--- src/rtl/serial_loader_pkg.sv ---
// serial_loader_pkg
//   Shared definitions for the serial loader: FSM state encoding, default
//   parameter values and the width of the shared bit/gap counter.
package serial_loader_pkg;

  typedef enum logic [1:0] {
    IDLE  = 2'd0,
    SHIFT = 2'd1,
    GAP   = 2'd2
  } state_t;

  localparam int DEF_WIDTH      = 8;
  localparam int DEF_LSB_FIRST  = 1;
  localparam int DEF_GAP_CYCLES = 1;

  // Wide enough for WIDTH-1 up to 31 and GAP_CYCLES-1 up to 14.
  localparam int CNT_W = 5;

endpackage

--- src/rtl/serial_loader_bit_counter.sv ---
// bit_counter
//   Loadable up-counter with a terminal-count flag. The counter stops at the
//   terminal value (no wrap); a load takes priority over counting.
// Ports:
//   clock, reset  rising-edge clock, asynchronous active-high reset
//   load          load count with load_value this cycle
//   load_value    value loaded on load
//   enable        count up by one (ignored while tc is high)
//   terminal      value at which tc asserts and counting stops
//   count         current count
//   tc            count == terminal
module bit_counter
  import serial_loader_pkg::*;
#(
  parameter int W = CNT_W
) (
  input  logic         clock,
  input  logic         reset,
  input  logic         load,
  input  logic [W-1:0] load_value,
  input  logic         enable,
  input  logic [W-1:0] terminal,
  output logic [W-1:0] count,
  output logic         tc
);

  assign tc = (count == terminal);

  always_ff @(posedge clock or posedge reset) begin
    if (reset) begin
      count <= '0;
    end else if (load) begin
      count <= load_value;
    end else if (enable && !tc) begin
      count <= count + W'(1);
    end
  end

endmodule

--- src/rtl/serial_loader.sv ---
// serial_loader
//   Parallel-to-serial converter. A word accepted in IDLE is captured and
//   shifted out one bit per cycle over WIDTH cycles (SHIFT), followed by
//   GAP_CYCLES idle cycles (GAP), then the block returns to IDLE.
//
//   Handshake: a word is accepted on a rising edge where load_valid and
//   load_ready are both high. load_ready depends only on the state (high in
//   IDLE); load_valid while busy is ignored. The first bit appears in the
//   cycle right after the accepting edge.
//
// Ports:
//   clock, reset  rising-edge clock, asynchronous active-high reset
//   data_in       parallel word to serialize
//   load_valid    data_in valid this cycle
//   load_ready    block can accept a word this cycle
//   shift_out     serial bit (0 whenever bit_valid is 0), registered
//   bit_valid     shift_out carries a data bit, registered
//   frame_start   first bit of a word, registered
//   word_done     last bit of a word, registered
//   busy          state is not IDLE
//   state_dbg     current FSM state encoding (debug)
module serial_loader
  import serial_loader_pkg::*;
#(
  parameter int WIDTH      = DEF_WIDTH,
  parameter int LSB_FIRST  = DEF_LSB_FIRST,
  parameter int GAP_CYCLES = DEF_GAP_CYCLES
) (
  input  logic             clock,
  input  logic             reset,
  input  logic [WIDTH-1:0] data_in,
  input  logic             load_valid,
  output logic             load_ready,
  output logic             shift_out,
  output logic             bit_valid,
  output logic             frame_start,
  output logic             word_done,
  output logic             busy,
  output logic [1:0]       state_dbg
);

  localparam logic [CNT_W-1:0] SHIFT_LAST = CNT_W'(WIDTH - 1);
  // Count value during the second-to-last bit; word_done is registered there.
  localparam logic [CNT_W-1:0] SHIFT_PREV = CNT_W'(WIDTH - 2);
  localparam logic [CNT_W-1:0] GAP_LAST   =
    (GAP_CYCLES > 0) ? CNT_W'(GAP_CYCLES - 1) : '0;

  state_t           state, state_next;
  logic             accept;
  logic             cnt_load;
  logic             cnt_en;
  logic [CNT_W-1:0] cnt_terminal;
  logic [CNT_W-1:0] count;
  logic             cnt_tc;
  logic [WIDTH-1:0] shreg;
  logic [WIDTH-1:0] shreg_next;

  // Bit that goes out first from a given register image.
  function automatic logic first_bit(input logic [WIDTH-1:0] w);
    return (LSB_FIRST != 0) ? w[0] : w[WIDTH-1];
  endfunction

  assign load_ready = (state == IDLE);
  assign busy       = (state != IDLE);
  assign state_dbg  = state;
  assign shreg_next = (LSB_FIRST != 0) ? (shreg >> 1) : (shreg << 1);

  // One counter serves both phases; it is reloaded to 0 on every phase entry.
  bit_counter #(.W(CNT_W)) u_bit_counter (
    .clock      (clock),
    .reset      (reset),
    .load       (cnt_load),
    .load_value ('0),
    .enable     (cnt_en),
    .terminal   (cnt_terminal),
    .count      (count),
    .tc         (cnt_tc)
  );

  always_ff @(posedge clock or posedge reset) begin
    if (reset) begin
      state <= IDLE;
    end else begin
      state <= state_next;
    end
  end

  always_comb begin
    state_next   = state;
    accept       = 1'b0;
    cnt_load     = 1'b0;
    cnt_en       = 1'b0;
    cnt_terminal = SHIFT_LAST;
    case (state)
      IDLE: begin
        if (load_valid) begin
          accept     = 1'b1;
          cnt_load   = 1'b1;
          state_next = SHIFT;
        end
      end
      SHIFT: begin
        cnt_en = 1'b1;
        if (cnt_tc) begin
          cnt_load   = 1'b1;
          state_next = (GAP_CYCLES > 0) ? GAP : IDLE;
        end
      end
      GAP: begin
        cnt_terminal = GAP_LAST;
        cnt_en       = 1'b1;
        if (cnt_tc) begin
          cnt_load   = 1'b1;
          state_next = IDLE;
        end
      end
      default: state_next = IDLE;
    endcase
  end

  // Output bits are computed from the next register image so that every
  // serial output comes straight from a flop.
  always_ff @(posedge clock or posedge reset) begin
    if (reset) begin
      shreg       <= '0;
      shift_out   <= 1'b0;
      bit_valid   <= 1'b0;
      frame_start <= 1'b0;
      word_done   <= 1'b0;
    end else begin
      frame_start <= accept;
      if (accept) begin
        shreg     <= data_in;
        shift_out <= first_bit(data_in);
        bit_valid <= 1'b1;
        word_done <= 1'b0;
      end else if (state == SHIFT && !cnt_tc) begin
        shreg     <= shreg_next;
        shift_out <= first_bit(shreg_next);
        bit_valid <= 1'b1;
        word_done <= (count == SHIFT_PREV);
      end else begin
        shift_out <= 1'b0;
        bit_valid <= 1'b0;
        word_done <= 1'b0;
      end
    end
  end

endmodule

--- config.mk ---
export PLATFORM = ihp-sg13g2
export DESIGN_NAME = serial_loader
export DESIGN_NICKNAME = d
export VERILOG_FILES = /design/src/rtl/serial_loader_pkg.sv /design/src/rtl/serial_loader_bit_counter.sv /design/src/rtl/serial_loader.sv
export SDC_FILE = /design/constraint.sdc
export NUM_CORES = 1
export LEC_CHECK = 0
export ABC_CLOCK_PERIOD_IN_PS = 1700
export BUFFER_PORTS_ARGS = -buffer_cell sg13g2_buf_4
export CORE_AREA = 17 17 80 83
export DETAILED_ROUTE_END_ITERATION = 8
export DIE_AREA = 0 0 97 100
export PLACE_DENSITY = 0.83
export SETUP_SLACK_MARGIN = 0.2
export SYNTH_ARGS = -nofsm -noshare
export SYNTH_HDL_FRONTEND = slang
export SYNTH_HIERARCHICAL = 1
export SYNTH_SLANG_ARGS = --single-unit
--- constraint.sdc ---
create_clock -name clock -period 1.7 [get_ports clock]
set_input_delay 0.34 -clock clock [delete_from_list [all_inputs] [get_ports clock]]
set_output_delay 0.34 -clock clock [all_outputs]
set_load 0.05 [all_outputs]
--- ihp-sg13g2_excerpts/config.mk ---
# From ihp-sg13g2/config.mk (excerpt)
# The design's config.mk overrides what is set with ?=.
export DONT_USE_CELLS += \
sg13g2_lgcp_1 \
sg13g2_sighold \
sg13g2_slgcp_1 \
sg13g2_dfrbp_2
export IO_PLACER_V ?= Metal2
export IO_PLACER_H ?= Metal3
export MIN_ROUTING_LAYER    ?= Metal2
export MAX_ROUTING_LAYER    ?= Metal5
--- ihp-sg13g2_excerpts/tech.lef ---
# From ihp-sg13g2/lef/sg13g2_tech.lef (excerpt)
LAYER Metal1
  TYPE ROUTING ;
  DIRECTION HORIZONTAL ;
  PITCH 0.42 ;
  WIDTH 0.16 ;
END Metal1
LAYER Metal2
  TYPE ROUTING ;
  DIRECTION VERTICAL ;
  PITCH 0.48 ;
  WIDTH 0.20 ;
END Metal2
LAYER Metal3
  TYPE ROUTING ;
  DIRECTION HORIZONTAL ;
  PITCH 0.42 ;
  WIDTH 0.20 ;
END Metal3
LAYER Metal4
  TYPE ROUTING ;
  DIRECTION VERTICAL ;
  PITCH 0.48 ;
  WIDTH 0.20 ;
END Metal4
LAYER Metal5
  TYPE ROUTING ;
  DIRECTION HORIZONTAL ;
  PITCH 0.42 ;
  WIDTH 0.20 ;
END Metal5
# From ihp-sg13g2/lef/sg13g2_stdcell.lef (excerpt)
SITE CoreSite
  CLASS CORE ;
  SIZE 0.48 BY 3.78 ;
END CoreSite
--- ihp-sg13g2_excerpts/setRC.tcl ---
# From ihp-sg13g2/setRC.tcl (excerpt)
# Resistance in kohm and capacitance in pF, per um of wire. Final timing uses extracted values instead.
set_layer_rc -layer Metal2 -resistance 2.53519E-03 -capacitance 1.69121E-04
set_layer_rc -layer Metal3 -resistance 1.54329E-03 -capacitance 1.82832E-04
set_layer_rc -layer Metal4 -resistance 6.31424E-04 -capacitance 1.66454E-04
set_layer_rc -layer Metal5 -resistance 6.84051E-04 -capacitance 8.57431E-05
set_wire_rc -signal -resistance 2.07259E-03 -capacitance 1.73072E-04
set_wire_rc -clock -resistance 2.48603E-03 -capacitance 1.44812E-04
--- ihp-sg13g2_excerpts/cells.lib ---
/* Parts of the Liberty data used for synthesis and timing (excerpt, values as in the source). It
   holds, for a selection of cell families, the type with the most instances after synthesis of run
   1. Some cells of the worst setup path after synthesis of run 1 are included. Delay tables are
   given for some arcs of that path, cut to the rows and columns near its slews and loads. Where
   several tables fit an arc's edges, the slowest sets its delay; tables that set no delay on this
   path are left out. The other tables are samples, cut to their first index points. Everything else
   is left out. */
/* ihp-sg13g2/lib/sg13g2_stdcell_typ_1p20V_25C.lib */
library (sg13g2_stdcell_typ_1p20V_25C) {
  delay_model : table_lookup;
  capacitive_load_unit (1,pf);
  leakage_power_unit : "1pW";
  time_unit : "1ns";
  voltage_unit : "1V";
  nom_temperature : 25;
  nom_voltage : 1.2;
  operating_conditions (sg13g2_stdcell_typ_1p20V_25C) {
    process : 1;
    temperature : 25;
    voltage : 1.2;
  }
  lu_table_template (TIMING_DELAY_7x7ds1) {
    variable_1 : input_net_transition;
    variable_2 : total_output_net_capacitance;
  }
  power_lut_template (passive_POWER_7x1ds1) {
    variable_1 : input_transition_time;
  }
  cell (sg13g2_a21oi_1) {
    area : 9.072;
    cell_leakage_power : 114.477;
    pin (Y) {
      direction : "output";
      function : "!((A1*A2)+B1)";
      max_capacitance : 0.3;
    }
    pin (A1) {
      direction : "input";
      capacitance : 0.00301392;
    }
    pin (A2) {
      direction : "input";
      capacitance : 0.00304949;
    }
    pin (B1) {
      direction : "input";
      capacitance : 0.00287829;
    }
  }
  cell (sg13g2_a221oi_1) {
    area : 14.5152;
    pin (Y) {
      direction : "output";
      function : "!((A1*A2)+(B1*B2)+C1)";
      max_capacitance : 0.3;
      timing () {
        related_pin : "C1";
        timing_sense : negative_unate;
        timing_type : combinational;
        when : "(!A1 * !A2 * B1 * !B2)";
        cell_rise (TIMING_DELAY_7x7ds1) {
          index_1 ("0.0186, 0.0966");
          index_2 ("0.001, 0.0234");
          values ( \
            "0.0608354, 0.227885", \
            "0.0892334, 0.26018" \
          );
        }
      }
    }
    pin (A1) {
      direction : "input";
      capacitance : 0.00296655;
    }
    pin (A2) {
      direction : "input";
      capacitance : 0.00300247;
    }
    pin (B1) {
      direction : "input";
      capacitance : 0.00292453;
    }
    pin (B2) {
      direction : "input";
      capacitance : 0.00302059;
    }
    pin (C1) {
      direction : "input";
      capacitance : 0.0028559;
    }
  }
  cell (sg13g2_buf_1) {
    area : 7.2576;
    pin (X) {
      direction : "output";
      function : "A";
      max_capacitance : 0.3;
      timing () {
        related_pin : "A";
        timing_sense : positive_unate;
        timing_type : combinational;
        cell_rise (TIMING_DELAY_7x7ds1) {
          index_1 ("0.174, 0.3294");
          index_2 ("0.0234, 0.039");
          values ( \
            "0.170779, 0.214343", \
            "0.202704, 0.246186" \
          );
        }
      }
    }
    pin (A) {
      direction : "input";
      capacitance : 0.00226339;
    }
  }
  cell (sg13g2_dfrbpq_1) {
    area : 48.9888;
    cell_leakage_power : 510.516;
    pin (Q) {
      direction : "output";
      function : "IQ";
      max_capacitance : 0.3;
      timing () {
        related_pin : "CLK";
        timing_sense : non_unate;
        timing_type : rising_edge;
        cell_rise (TIMING_DELAY_7x7ds1) {
          index_1 ("0.0186, 0.0966");
          index_2 ("0.039, 0.0648");
          values ( \
            "0.264872, 0.336742", \
            "0.303134, 0.374646" \
          );
        }
      }
    }
    pin (CLK) {
      direction : "input";
      capacitance : 0.00276968;
      internal_power () {
        rise_power (passive_POWER_7x1ds1) {
          index_1 ("0.0186, 0.0966, 0.174");
          values ( \
            "0.0110468, 0.0106605, 0.0106869" \
          );
        }
      }
    }
    pin (D) {
      direction : "input";
      capacitance : 0.00141962;
    }
    pin (RESET_B) {
      direction : "input";
      capacitance : 0.00508666;
    }
    ff (IQ,IQN) {
      clear : "RESET_B'";
      clocked_on : "CLK";
      next_state : "D";
    }
  }
  cell (sg13g2_inv_1) {
    area : 5.4432;
    cell_leakage_power : 63.0032;
    pin (Y) {
      direction : "output";
      function : "!(A)";
      max_capacitance : 0.3;
    }
    pin (A) {
      direction : "input";
      capacitance : 0.00286745;
    }
  }
  cell (sg13g2_nand3_1) {
    area : 9.072;
    pin (Y) {
      direction : "output";
      function : "!(A*B*C)";
      max_capacitance : 0.3;
      timing () {
        related_pin : "C";
        timing_sense : negative_unate;
        timing_type : combinational;
        cell_fall (TIMING_DELAY_7x7ds1) {
          index_1 ("0.0186, 0.0966, 0.174");
          index_2 ("0.001, 0.0234");
          values ( \
            "0.0571511, 0.192513", \
            "0.0828929, 0.223763", \
            "0.099889, 0.250183" \
          );
        }
      }
    }
    pin (A) {
      direction : "input";
      capacitance : 0.00287977;
    }
    pin (B) {
      direction : "input";
      capacitance : 0.00300949;
    }
    pin (C) {
      direction : "input";
      capacitance : 0.00297917;
    }
  }
  cell (sg13g2_nor2_1) {
    area : 7.2576;
    cell_leakage_power : 82.9235;
    pin (Y) {
      direction : "output";
      function : "!(A+B)";
      max_capacitance : 0.3;
      timing () {
        related_pin : "A";
        timing_sense : negative_unate;
        timing_type : combinational;
        cell_rise (TIMING_DELAY_7x7ds1) {
          index_1 ("0.0966, 0.174");
          index_2 ("0.001, 0.0234");
          values ( \
            "0.0656106, 0.20404", \
            "0.078468, 0.231196" \
          );
        }
      }
    }
    pin (A) {
      direction : "input";
      capacitance : 0.00304068;
    }
    pin (B) {
      direction : "input";
      capacitance : 0.00291906;
    }
  }
  cell (sg13g2_o21ai_1) {
    area : 9.072;
    cell_leakage_power : 126.64;
    pin (Y) {
      direction : "output";
      function : "!((A1+A2)*B1)";
      max_capacitance : 0.3;
      timing () {
        related_pin : "A2";
        timing_sense : negative_unate;
        timing_type : combinational;
        cell_rise (TIMING_DELAY_7x7ds1) {
          index_1 ("0.0186, 0.0966");
          index_2 ("0.001, 0.0234");
          values ( \
            "0.0584838, 0.216364", \
            "0.0878974, 0.251992" \
          );
        }
      }
    }
    pin (A1) {
      direction : "input";
      capacitance : 0.00337155;
    }
    pin (A2) {
      direction : "input";
      capacitance : 0.0033406;
    }
    pin (B1) {
      direction : "input";
      capacitance : 0.00320963;
    }
  }
  cell (sg13g2_xnor2_1) {
    area : 14.5152;
    pin (Y) {
      direction : "output";
      function : "!(A^B)";
      max_capacitance : 0.3;
      timing () {
        related_pin : "B";
        timing_sense : non_unate;
        timing_type : combinational;
        cell_rise (TIMING_DELAY_7x7ds1) {
          index_1 ("0.174, 0.3294, 0.6408");
          index_2 ("0.001, 0.0234");
          values ( \
            "0.0931871, 0.250497", \
            "0.117208, 0.310498", \
            "0.149833, 0.402467" \
          );
        }
      }
    }
    pin (A) {
      direction : "input";
      capacitance : 0.00562179;
    }
    pin (B) {
      direction : "input";
      capacitance : 0.00508831;
    }
  }
}
=== Word level (Yosys, flattened, before mapping) ===
Cells that the tools add are included.

* Register bits after elaboration: 19

* Equal/unequal tests: 7
* $add $sub $neg: 1
* Muxes and demuxes: 20
* Reduce and logical (&&, ||, !) cells: 9

{| class="wikitable"
|+ Operators by type and width
! kind !! number
|-
| 2-to-1 mux 8 bit || 2
|-
| 2-to-1 mux 1 bit || 10
|-
| 2-to-1 mux 5 bit || 2
|-
| 2-to-1 mux 2 bit || 3
|-
| one-hot mux 2 bit (3 select lines) || 1
|-
| nonzero test 2 bit || 3
|-
| adder 5 x 1 -> 5 bit, second input constant || 1
|-
| == test 5 x 3 -> 1 bit || 1
|-
| == test 5 x 3 -> 1 bit, second input constant || 1
|-
| != test 2 x 1 -> 1 bit, second input constant || 2
|-
| 2-to-1 mux 3 bit || 1
|-
| AND reduction 3 bit || 1
|-
| == test 2 x 1 -> 1 bit, second input constant || 1
|-
| == test 2 bit, second input constant || 1
|-
| logical AND 1 bit || 2
|-
| logical NOT 2 bit || 1
|-
| != test 2 bit, second input constant || 1
|-
| one-hot mux 1 bit (2 select lines) || 1
|-
| OR reduction 2 bit || 1
|-
| logical NOT 1 bit || 1
|}

=== Longest topological paths before layout ===
Gate-level depths: netlist of run 1.

* Word-level depth: 7
* Depth in mapped cells: 11
* Mapped depth without buffers: 10

=== Modules after synthesis ===
Netlist of run 1, hierarchy kept.

{| class="wikitable"
|+ Modules (own cells, without submodules)
! module !! cells an instance !! times used !! area each (um^2)
|-
| serial_loader || 71 || 1 || 1170.2
|-
| bit_counter || 56 || 1 || 745.6
|}

=== Worst setup path after synthesis of run 1 ===
No wires, ideal clock.

* Path kind: register to register
* From: register state[1], in the netlist state_dbg[1]
* To: register u_bit_counter.count[0]
* Slack: -300 ps
* Data arrival time: 1874 ps
* Cell stages (with the launch flop): 12
* Period minus slack after synthesis: 2000 ps
* Cell sequence: dfrbpq_1 buf_2 nand2b_1 xnor2_1 nand3_1 nor2_1 a21oi_1 o21ai_1 buf_1 nor3_1 a221oi_1 nand3_1

* Word-level cells in the longest chain between the ends: 6
* Elaborated cells on any way between the ends: 13
* Classes of those cells: eq/ne: 3; mux: 5; reduce/logical: 5

{| class="wikitable"
|+ Ends and longest elaborated chain
! element !! RTL line !! text
|-
| start: declaration || serial_loader.sv:48 || <nowiki>state_t state, state_next;</nowiki>
|-
| start signal: assignment || serial_loader.sv:84 || <nowiki>state <= state_next;</nowiki>
|-
| == test 2 bit (*) || serial_loader.sv:94 || <nowiki>case (state)</nowiki>
|-
| 2-to-1 mux 3 bit (*) || serial_loader.sv:94 ||
|-
| named net cnt_terminal[0] || serial_loader.sv:52 || <nowiki>logic [CNT_W-1:0] cnt_terminal;</nowiki>
|-
| == test 5 x 3 -> 1 bit (*) || serial_loader_bit_counter.sv:27 || <nowiki>assign tc = (count == terminal);</nowiki>
|-
| named net cnt_tc || serial_loader.sv:54 || <nowiki>logic cnt_tc;</nowiki>
|-
| 2-to-1 mux 1 bit (*) || serial_loader.sv:104, serial_loader.sv:112 ||
|-
| one-hot mux 1 bit (2 select lines) (*) || serial_loader.sv:94 ||
|-
| named net cnt_load || serial_loader.sv:50 || <nowiki>logic cnt_load;</nowiki>
|-
| 2-to-1 mux 5 bit / nonzero test 2 bit (equally long branches) || n/a ||
|-
| end signal: assignment || serial_loader_bit_counter.sv:33 || <nowiki>count <= load_value;</nowiki>
|-
| end signal: assignment || serial_loader_bit_counter.sv:35 || <nowiki>count <= count + W'(1);</nowiki>
|-
| end: declaration || serial_loader_bit_counter.sv:23 || <nowiki>output logic [W-1:0] count,</nowiki>
|}

Mark *: on every way through the listed nets, which the timed path passes. The rest lies on a longest branch.
A chain may end at the register's enable or synchronous reset.

=== Final worst setup path of run 1 ===
* From: register state[0], in the netlist state_dbg[0]
* To: register u_bit_counter.count[1]

* Word-level cells in the longest chain between the ends: 6
* Elaborated cells on any way between the ends: 13
* Classes of those cells: eq/ne: 3; mux: 5; reduce/logical: 5

{| class="wikitable"
|+ Ends and longest elaborated chain
! element !! RTL line
|-
| == test 2 bit (*) || serial_loader.sv:94
|-
| 2-to-1 mux 3 bit (*) || serial_loader.sv:94
|-
| named net cnt_terminal[0] || serial_loader.sv:52
|-
| == test 5 x 3 -> 1 bit (*) || serial_loader_bit_counter.sv:27
|-
| 2-to-1 mux 1 bit / logical NOT 1 bit (equally long branches) || serial_loader.sv:104, serial_loader.sv:112, serial_loader_bit_counter.sv:34
|-
| one-hot mux 1 bit (2 select lines) / logical AND 1 bit (equally long branches) || serial_loader.sv:94, serial_loader_bit_counter.sv:34
|-
| 2-to-1 mux 5 bit / nonzero test 2 bit (equally long branches) || n/a
|}

Marked as above.

=== The excerpt's cells in the synthesized netlist of run 1 ===
{| class="wikitable"
|+ Instances and area
! library cell !! number !! area (um^2)
|-
| dfrbpq_1 || 18 || 881.8
|-
| nor2_1 || 14 || 101.6
|-
| inv_1 || 12 || 65.3
|-
| a21oi_1 || 11 || 99.8
|-
| o21ai_1 || 11 || 99.8
|-
| nand3_1 || 7 || 63.5
|-
| xnor2_1 || 5 || 72.6
|-
| a221oi_1 || 2 || 29.0
|-
| buf_1 || 1 || 7.3
|-
| types not in the excerpt (21) || 46 || 495.2
|-
| all cells || 127 || 1915.9
|}

=== Slew, load and delay along the worst setup path after synthesis of run 1 ===
No wires, ideal clock.

* Path kind: register to register
* Clock arrival at the launching flip-flop: 0.0000 ns

{| class="wikitable"
|+ Arc by arc
! library cell !! arc !! edges !! input slew (ns) !! load capacitance (pF) !! arc delay (ns) !! output arrival (ns)
|-
| dfrbpq_1 || CLK->Q || rise->rise || 0.0000 || 0.0556 || 0.3020 || 0.3020
|-
| buf_2 || A->X || rise->rise || 0.2321 || 0.0356 || 0.1870 || 0.4890
|-
| nand2b_1 || B->Y || rise->fall || 0.0867 || 0.0286 || 0.1849 || 0.6739
|-
| xnor2_1 || B->Y || fall->rise || 0.1746 || 0.0031 || 0.1080 || 0.7820
|-
| nand3_1 || C->Y || rise->fall || 0.0821 || 0.0136 || 0.1567 || 0.9386
|-
| nor2_1 || A->Y || fall->rise || 0.1425 || 0.0181 || 0.1852 || 1.1238
|-
| a21oi_1 || A2->Y || rise->fall || 0.1720 || 0.0032 || 0.1021 || 1.2259
|-
| o21ai_1 || A2->Y || fall->rise || 0.0571 || 0.0198 || 0.2077 || 1.4337
|-
| buf_1 || A->X || rise->rise || 0.2280 || 0.0292 || 0.1981 || 1.6318
|-
| nor3_1 || B->Y || rise->fall || 0.1284 || 0.0028 || 0.0681 || 1.6998
|-
| a221oi_1 || C1->Y || fall->rise || 0.0427 || 0.0031 || 0.0854 || 1.7852
|-
| nand3_1 || C->Y || rise->fall || 0.1090 || 0.0014 || 0.0884 || 1.8736
|}

* Data arrival time: 1.8736 ns
* Required time: 1.5736 ns
* Slack: -0.3000 ns

==> results.py, run 1 <==
metrics = {
    "run_status": {
        "outcome": "finished clean",
    },
    "synth": {
        "ys_ff_latch": 18,
        "synthDistinctLibCells": 30,
        "synth_top_area_cell": "dfrbpq_1",
        "synth_flop_cell": "dfrbpq_1",
        "synth_area_per_cell_um2": 15.09,
        "synth.top_cell.area_share": 0.4603,
        "synth_area_leaders": "dfrbpq_1 46%, nor2_1 5.3%, a21oi_1 5.2%, o21ai_1 5.2%, xnor2_1 3.8%",
        "yosysMostFrequentCell": "dfrbpq_1",
        "ys_seq_area_frac": 0.4603,
        "ys_warn_count": 4,
        "syn-cell-area_um2": 1916,
        "syn_inst": 127,
        "yosys-top-cells-count": "18 x dfrbpq_1, 14 x nor2_1, 12 x inv_1",
    },
    "clocking": {
        "cts.sinks": 18,
        "cts-root-buf": "buf_2",
        "cts_tree": "built",
        "clkLatencyLatePin_ns": 0.19,
        "cts_buffers": 5,
        "cts_htree_levels": 2,
        "holdBufCountCts": 0,
        "cts_buffer_depth": 2,
        "clk_pin_slew_ns": 0.06,
    },
    "final_layout": {
        "areaGrowthSynthToFinish_pct": 30.59,
        "antenna_cells": 0,
        "final_cells": 186,
        "drive_gt1_frac": 0.1989,
        "nNetsFinal": 196,
        "final_util": 0.6630,
    },
    "power_and_ir_drop": {
        "power.density_nw_per_um2": 832.5,
        "vdd_ir_drop_max_mv": 8.988,
        "p_leak_nw": 95.19,
    },
    "global_routing": {
        "grt-busiest-layer": "Metal2",
        "grt_pass1_vias": 1005,
        "grt_overflow": 0,
        "grt.metal4_usage": 0.002131,
        "grtUsagemetal3": 0.07862,
        "grt_max_degree": 9,
        "grt_util_all_layers": 0.06040,
        "grt_pass1_wl_mm": 6.285,
        "antenna_found_initial": 0,
        "grtUsagemetal2": 0.1763,
    },
    "critical_path": {
        "start_kind": "flop",
        "cp.arrival_ns": 1.59,
        "end_kind": "flop",
        "startpoint": "state_dbg[0]",
        "cp.required_ns": 1.78,
        "crit_type": "reg2reg",
        "crit_path_max_fanout": 4,
        "timing.rr.start": "state_dbg[0]",
    },
    "floorplan": {
        "start_util": 0.5077,
        "fp-row-count": 16,
        "ios": 19,
        "core_um2": 3774,
        "die_w_um": 97,
        "die-area_um2": 9700,
        "nWellTaps": 0,
        "die_y_um": 100,
    },
    "placed_design": {
        "place.gp.congestion": 0.4355,
        "dp_hpwl_mm": 2.787,
        "dp_cells": 157,
        "portBuffers": 18,
    },
    "hold_path": {
        "min_from": "shreg[2]",
        "holdCritPathClass": "reg2reg",
    },
    "detailed_routing": {
        "ant_nets": 0,
        "vias": 1073,
        "drt_iter0_markers": 93,
        "viasPerCell": 5.769,
        "routed_wl_mm": 3.932,
        "drt_pre_antenna_iters": 4,
        "drcViolationCount": 0,
        "wl_per_cell_um": 21.14,
    },
    "timing": {
        "tightest_slew_ns": 0.2568,
        "fanout_violations": 0,
        "max_freq_mhz": 661.1,
        "drv_slew": 0,
        "hold_violations": 0,
        "min_period_ns": 1.513,
        "relSlewSlack": 0.8976,
        "setup_viol": 0,
        "post-route-period-util": 0.8898,
        "rsz0062_at_grt": "yes",
        "skew_ns": 0.007942,
    },
    "run": {
        "maxCapViolations": 0,
    },
}
-- power by group --
part | switching [W] | internal (W) | total [W]
Sequential | 0.0000962 | 0.000839 | 0.000935
Combinational | 0.000547 | 0.000435 | 0.000982
Clock | 0.0000972 | 0.0000686 | 0.000166
-- path summary, 6_finish.rpt --
check / end / slack [ns] / cells after the start
worst min register to register: shreg[2] / 0.31 / 2
max in group asynchronous: shreg[2] / 0.91 / 3
worst min-delay path: shreg[2] / 0.31 / 2
worst max register to register: u_bit_counter/count[1] / 0.19 / 13
min in group asynchronous: u_bit_counter/count[3] / 0.45 / 2
worst max-delay path: u_bit_counter/count[1] / 0.19 / 13
-- metrics by stage --
step,setup TNS (ns),total power (W),hold slack (ns),cell area (um^2),worst slack [ns]
floorplan,-0.06998,0.001573,0.2768,1983,-0.05379
global placement,0,0.001754,0.2899,2244,0.1779
detailed placement,0,0.001791,0.2942,2244,0.02060
CTS,0,0.002009,0.3115,2419,0.2028
global route,0,0.002226,0.3263,2502,0.07432
finish,0,0.002083,0.3124,2502,0.1873
-- cells in the final DEF (no fill, tap or decap), types with 3 or more instances in the layout --
cell,count
buf_1,28
buf_4,18
dfrbpq_1,16
inv_1,14
nor2_1,13
o21ai_1,11
a21oi_1,10
buf_2,9
nand3_1,7
or2_1,7
tielo,7
xnor2_1,5
nand2_1,5
a22oi_1,4
nand2b_1,3
and2_1,3
or4_1,3
nor3_1,3
-- flip-flops by register name, indices dropped and copies added (netlist names) --
signal / count
state_dbg: 2
word_done: 1
frame_start: 1
shreg: 7
shift_out: 1
bit_valid: 1
u_bit_counter/count: 5
-- area by class of cell --
type | count | area [um^2]
clock inverters | 2 | 10.89
multi-input cells | 91 | 919.9
clock buffers | 6 | 52.62
fillers | 188 | 1272
flip-flops and latches | 18 | 885.4
inverters | 12 | 65.32
repair buffers | 50 | 517.1
tie cells | 7 | 50.80
-- critical path: stages (launching register included) --
cell,delay (ns)
dfrbpq_2,0.20
nand2b_2,0.14
xnor2_1,0.10
nand3_1,0.14
buf_1,0.11
buf_1,0.07
buf_1,0.06
buf_1,0.06
buf_1,0.06
buf_1,0.06
buf_1,0.06
buf_1,0.09
or4_1,0.21
nand3_1,0.05
-- cells by family (layout without fill, tap and decap cells) --
group | count (synthesis) | count (layout) | synth area share
AOI/OAI and AO/OA | 29 | 29 | 0.1496
xor gates and xnor gates | 6 | 6 | 0.04546
buffers and inverters | 17 | 70 | 0.06724
DFF | 18 | 18 | 0.4603
muxes | 1 | 1 | 0.009470
other | 1 | 7 | 0.003788
and+or+nand+nor | 55 | 55 | 0.2642
-- repair_timing --
| action | in CTS | in global routing |
|---|---|---|
| pin swaps | 5 | 4 |
| gates resized for setup | 4 | 5 |
| setup buffers | 13 | 8 |
| endpoints found under the setup margin | 5 | 12 |
-- metal layers --
| metal | wire, um | share of wire |
|---|---|---|
| Metal2 | 2227 | 0.57 |
| Metal3 | 1539 | 0.39 |
| Metal4 | 165 | 0.042 |
| Metal5 | 0 | 0 |
Power figures use the tool's default switching activity.
==> run 2, diff against run 1 <==
PLACE_DENSITY = 0.81   (was 0.83)
SLEW_MARGIN = 10   (was unset)
SYNTH_HIERARCHICAL = unset   (was 1)
==> run 2 against run 1 <==
Effect of this change: final cell count is 26% lower; final area is 15% lower; non-clock buffer count is 21 lower; critical path depth is 8 lower; via count is 22% lower; die area stayed put; register-to-register slack better by 0.24 ns; clock power is 7% lower; core utilization is 10 points lower; power is 18% lower; critical path type is now reg2out; largest cell class is now flip-flops and latches.
==> results.py, run 2 <==
metrics = {
    "run_status": {
        "outcome": "finished clean",
    },
    "global_routing": {
        "grt_overflow": 0,
        "grt_util_all_layers": 0.04981,
        "grt_pass1_wl_mm": 5.054,
        "grt_pass1_vias": 872,
        "grt_max_degree": 9,
        "antenna_found_initial": 0,
    },
    "placed_design": {
        "portBuffers": 18,
        "dp_cells": 130,
        "dp_hpwl_mm": 2.314,
        "post-place-ws_ns": 0.4721,
        "place.gp.congestion": 0.4553,
        "placed_area_um2": 2061,
    },
    "synth": {
        "yosysMostFrequentCell": "dfrbpq_1",
        "synth_flop_cell": "dfrbpq_1",
        "synth.top_cell.area_share": 0.4751,
        "synth_nets": 120,
        "yosys-top-cells-count": "18 x dfrbpq_1, 11 x inv_1, 8 x and2_1, 8 x nor2_1",
        "ys_warn_count": 1,
        "synth_top_area_cell": "dfrbpq_1",
        "synthDistinctLibCells": 25,
        "synth_area_per_cell_um2": 17.03,
        "ys_ff_latch": 18,
        "synth_area_leaders": "dfrbpq_1 48%, and3_1 4.8%, or3_1 4.8%, a221oi_1 4.7%, and2_1 3.9%",
        "ys_seq_area_frac": 0.4751,
        "syn-cell-area_um2": 1856,
        "syn_inst": 109,
    },
    "power_and_ir_drop": {
        "power.density_nw_per_um2": 803.6,
        "power.internal_w": 0.001159,
        "p_switching_w": 0.0005423,
        "power.share.sequential": 0.519,
        "switching_share": 0.3187,
        "p_leak_nw": 114.2,
        "vdd_ir_drop_max_mv": 6.699,
        "power_frac_comb": 0.391,
        "p_clk_frac": 0.090,
    },
    "critical_path": {
        "startpoint": "state_dbg[1]",
        "cp.arrival_ns": 0.94,
        "end_kind": "primary output",
        "rrSetupSlack_ns": 0.43,
        "cp.required_ns": 1.36,
        "start_kind": "flop",
        "crit_path_max_fanout": 8,
        "timing.rr.start": "u_bit_counter.count[1]",
        "crit_type": "reg2out",
    },
    "clocking": {
        "cts_tree": "built",
        "cts_buffers": 5,
        "cts_htree_levels": 2,
        "holdBufCountCts": 0,
        "post_cts_resized": 0,
        "cts_setup_buffers": 0,
        "cts_buffer_depth": 2,
        "cts.sinks": 18,
        "clkLatencyLatePin_ns": 0.20,
        "cts-root-buf": "buf_2",
        "clk_pin_slew_ns": 0.05,
    },
    "floorplan": {
        "nWellTaps": 0,
        "die_y_um": 100,
        "die_w_um": 97,
        "die-area_um2": 9700,
        "fp-row-count": 16,
        "ios": 19,
        "start_util": 0.4918,
        "core_um2": 3774,
    },
    "final_layout": {
        "largest_reg_flops": 7,
        "areaGrowthSynthToFinish_pct": 14.08,
        "final_util": 0.5611,
        "mostFrequentLayoutCells": "18 x dfrbpq_1, 18 x buf_4, 13 x inv_1, 11 x buf_1",
        "regMostFlops": "shreg",
        "antenna_cells": 0,
        "nNetsFinal": 148,
        "drive_gt1_frac": 0.2044,
        "fin_area_um2": 2117,
        "num-fill-cells": 213,
        "final_cells": 137,
    },
    "detailed_routing": {
        "drcViolationCount": 0,
        "ant_nets": 0,
        "drt_iter0_markers": 108,
        "viasPerCell": 6.102,
        "routed_wl_mm": 2.917,
        "wl_per_cell_um": 21.29,
        "vias": 836,
        "drt_pre_antenna_iters": 4,
    },
    "timing": {
        "setup_viol": 0,
        "skew_ns": 0.009585,
        "fanout_violations": 0,
        "drv_slew": 0,
        "hold_violations": 0,
        "tightest_slew_ns": 0.2932,
        "setup_slack_ns": 0.4223,
        "relSlewSlack": 0.8831,
        "min_period_ns": 1.278,
        "max_freq_mhz": 782.7,
        "rsz0062_at_grt": "no",
        "post-route-period-util": 0.7516,
        "fin_setup_tns_ns": 0,
    },
    "hold_path": {
        "min_from": "data_in[0]",
        "holdCritPathClass": "in2reg",
    },
    "run": {
        "maxCapViolations": 0,
    },
}
## run 2: changes by cell type after synthesis, sizes merged, moves of 4 or more
| cell | previous run | this run |
|---|---|---|
| nor2 | 14 | 10 |
| or2 | 7 | 1 |
| xnor2 | 5 | 0 |
| nor3 | 4 | 0 |
| and3 | 1 | 7 |
| a221oi | 2 | 6 |
| or3 | 0 | 7 |
| and2 | 3 | 9 |
| nand2b | 5 | 1 |
| o21ai | 11 | 4 |
| a21o | 0 | 4 |
| a21oi | 12 | 2 |
## run 2: layer usage
layer   vias to the layer above  wire length (um)  global-route usage
Metal4                        2                28                   0
Metal3                        9              1344             0.07368
Metal2                      380              1541              0.1348
Metal1                      445                 -                   -
Metal5                        -                 3                   0
## run 2: power groups by stage
stage	Clock [W]	Sequential, W	Combinational (W)
3_3_place_gp	0	0.000888	0.000650
4_1_cts	0.000159	0.000885	0.000666
5_1_grt	0.000179	0.000897	0.000733
6_report	0.000154	0.000883	0.000665
3_5_place_dp	0	0.000894	0.000663
2_1_floorplan	0	0.000940	0.000476
## run 2: per-stage QoR
stage | hold slack, ns | total power, W
2_1_floorplan | 0.3010 | 0.001416
3_3_place_gp | 0.3153 | 0.001538
3_5_place_dp | 0.3211 | 0.001557
4_1_cts | 0.3187 | 0.001710
5_1_grt | 0.3015 | 0.001810
6_report | 0.3311 | 0.001702
## run 2: cell type report
class                   instances  area, um^2  area share
clock buffers                   5       45.36     0.02142
clock inverters                 2       10.89    0.005141
inverters                      11       59.88     0.02828
multi-input cells              72       778.4      0.3676
flip-flops and latches         18       881.8      0.4165
repair buffers                 29       341.1      0.1611
## run 2: path summary, 6_finish.rpt
check                                               to  depth (start not counted)
worst min register to register                shreg[7]                          1
min in group asynchronous       u_bit_counter.count[4]                          2
worst max-delay path                              busy                          5
max in group asynchronous                 state_dbg[1]                          3
worst min-delay path                         shift_out                          3
worst max register to register                shreg[3]                          5
## run 2: cells by family after synthesis
kind of cell,Yosys count,synth area share
XOR/XNOR,4,0.03128
AND/OR/NAND/NOR,50,0.2727
AO/OA/AOI/OAI,18,0.1153
buffers and inverters,19,0.1056
flip-flops,18,0.4751
## run 2: critical path, cell delays in order, from the launching register on
cell and delay (ns):
dfrbpq_1 0.20, buf_1 0.16, nor2_2 0.07, buf_1 0.14
inv_1 0.06, buf_4 0.13
==> run 3, diff against run 2 <==
ABC_CLOCK_PERIOD_IN_PS = 1200   (was 1700)
PLACE_DENSITY = 0.78   (was 0.81)
clock period = 1.2 ns   (was 1.7 ns; I/O delays follow)
==> run 3 against run 2 <==
Effect of this change: wire length is 22% higher; first-iteration DRC count is 15% lower; power is 55% higher; core utilization grew 5.0 points; register-to-register slack lost 0.21 ns; clock skew increased by 0.0053 ns; setup slack got worse by 0.21 ns; final area is 8.8% higher; global-route usage up 0.056 points; clock power rose by 43%.
==> results.py, run 3 (synthesis gave the netlist of run 2 again) <==
metrics = {
    "clocking": {
        "cts.sinks": 18,
        "cts_tree": "built",
        "clk_pin_slew_ns": 0.06,
        "cts_buffers": 5,
        "clkLatencyLatePin_ns": 0.19,
        "cts_htree_levels": 2,
        "holdBufCountCts": 0,
        "cts-root-buf": "buf_2",
        "cts_buffer_depth": 2,
    },
    "critical_path": {
        "end_kind": "flop",
        "worst_path_largest_cell_delay_ns": 0.25,
        "cp.required_ns": 1.28,
        "cp.arrival_ns": 1.06,
        "crit_type": "reg2reg",
        "start_kind": "flop",
        "path_cells": "nor4_1, a21oi_1, o21ai_1, buf_2, nor2_1",
        "cp_slowest_cell": "nor4_1",
        "crit_path_max_fanout": 6,
    },
    "floorplan": {
        "core_um2": 3774,
        "die-area_um2": 9700,
        "nWellTaps": 0,
        "die_w_um": 97,
        "ios": 19,
        "start_util": 0.4918,
        "die_y_um": 100,
        "fp-row-count": 16,
    },
    "placed_design": {
        "place.gp.congestion": 0.4560,
        "portBuffers": 18,
        "dp_hpwl_mm": 2.303,
    },
    "power_and_ir_drop": {
        "p_clk_frac": 0.084,
        "p_switching_w": 0.0008447,
        "power.density_nw_per_um2": 1142,
        "p_total_w": 0.002631,
        "p_leak_nw": 108.2,
        "power_frac_comb": 0.432,
        "power.internal_w": 0.001786,
        "vdd_ir_drop_max_mv": 10.15,
        "power.share.sequential": 0.485,
        "switching_share": 0.3210,
    },
    "timing": {
        "skew_ns": 0.01491,
        "relSlewSlack": 0.8979,
        "max_freq_mhz": 1017,
        "fanout_violations": 0,
        "hold_violations": 0,
        "min_period_ns": 0.9834,
        "drv_slew": 0,
        "post-route-period-util": 0.8195,
        "hold_ws_ns": 0.2445,
        "setup_viol": 0,
        "tightest_slew_ns": 0.2561,
        "rsz0062_at_grt": "yes",
        "fin_setup_tns_ns": 0,
    },
    "final_layout": {
        "final_common_cell": "buf_1",
        "mostFrequentLayoutCells": "23 x buf_1, 16 x buf_4, 12 x inv_1, 12 x dfrbpq_1, 10 x buf_2",
        "multi_input_area_um2": 778.4,
        "num-fill-cells": 190,
        "drive_gt1_frac": 0.2645,
        "regMostFlops": "shreg",
        "regArea_um2": 892.7,
        "largest_reg_flops": 7,
        "nNetsFinal": 166,
        "areaGrowthSynthToFinish_pct": 24.14,
        "antenna_cells": 0,
    },
    "detailed_routing": {
        "vias": 973,
        "drcViolationCount": 0,
        "ant_nets": 0,
        "drt_iter0_markers": 92,
        "drt_pre_antenna_iters": 4,
        "wl_per_cell_um": 22.90,
        "routed_wl_mm": 3.550,
        "viasPerCell": 6.277,
    },
    "hold_path": {
        "holdCritPathClass": "in2reg",
    },
    "global_routing": {
        "grtUsagemetal2": 0.1369,
        "antenna_found_initial": 0,
        "grt.metal4_usage": 0,
        "grt-busiest-layer": "Metal2",
        "grt_max_degree": 9,
        "grt_pass1_vias": 862,
        "grt_pass1_wl_mm": 5.126,
        "grt_overflow": 0,
        "grtUsagemetal3": 0.07406,
        "grt_util_all_layers": 0.05037,
    },
    "run": {
        "maxCapViolations": 0,
    },
    "run_status": {
        "outcome": "finished clean",
    },
}
run 3: cell types whose count changed in the layout (fill, tap and decap cells not counted), sizes merged:
| cell | previous run | this run |
|---|---|---|
| buf | 34 | 52 |
run 3: what timing repair did:
action                                  in CTS  in global routing
resized for setup                            7                  6
endpoints found under the setup margin      13                 13
pin swaps                                    0                 11
setup buffers                                1                 16
run 3: worst max-delay path, delay by kind of cell (launching register included):
kind | cells | cell delay (ns)
DFF | 1 | 0.21
buffers and inverters | 1 | 0.12
AOI/OAI and AO/OA | 2 | 0.25
and+or+nand+nor | 2 | 0.29
run 3: path summary, 6_finish.rpt:
check,startpoint,end,slack (ns),depth (start not counted)
max in group asynchronous,reset,bit_valid,0.57,3
hold reg to reg,u_bit_counter.count[0],word_done,0.35,1
setup reg to reg,u_bit_counter.count[1],u_bit_counter.count[3],0.22,5
setup / recovery,u_bit_counter.count[1],u_bit_counter.count[3],0.22,5
min in group asynchronous,reset,shreg[7],0.29,2
hold / removal,data_in[0],shift_out,0.24,3
run 3: layer usage:
metal	vias up	wire length, um	share of wire
Metal1	480	-	-
Metal2	465	1887	0.53
Metal3	28	1536	0.43
Metal4	0	125	0.035
Metal5	-	0	0
run 3: layout make-up:
class,count,share of cell area
Multi-Input combinational cell,72,0.3378
Clock buffer,5,0.01969
Sequential cell,18,0.3874
Timing Repair Buffer,47,0.2236
Clock inverter,2,0.004724
Inverter,11,0.02677
run 3: power by group through the flow:
stage	clock [W]	combinational [W]	sequential, W
6_report	0.000220	0.00114	0.00128
5_1_grt	0.000249	0.00123	0.00129
4_1_cts	0.000222	0.000978	0.00128
3_5_place_dp	0	0.000933	0.00128
3_3_place_gp	0	0.000919	0.00128
2_1_floorplan	0	0.000699	0.00134
run 3: stage by stage:
step | worst slack (ns) | area (um^2) | cells | util
floorplan | 0.07747 | 1880 | 109 | -
global placement | 0.1507 | 2074 | 131 | 0.5495
detailed placement | 0.1321 | 2074 | 131 | 0.5495
CTS | 0.2093 | 2161 | 139 | 0.5726
global route | 0.1317 | 2304 | 155 | 0.6106
finish | 0.2166 | 2304 | 155 | 0.6106
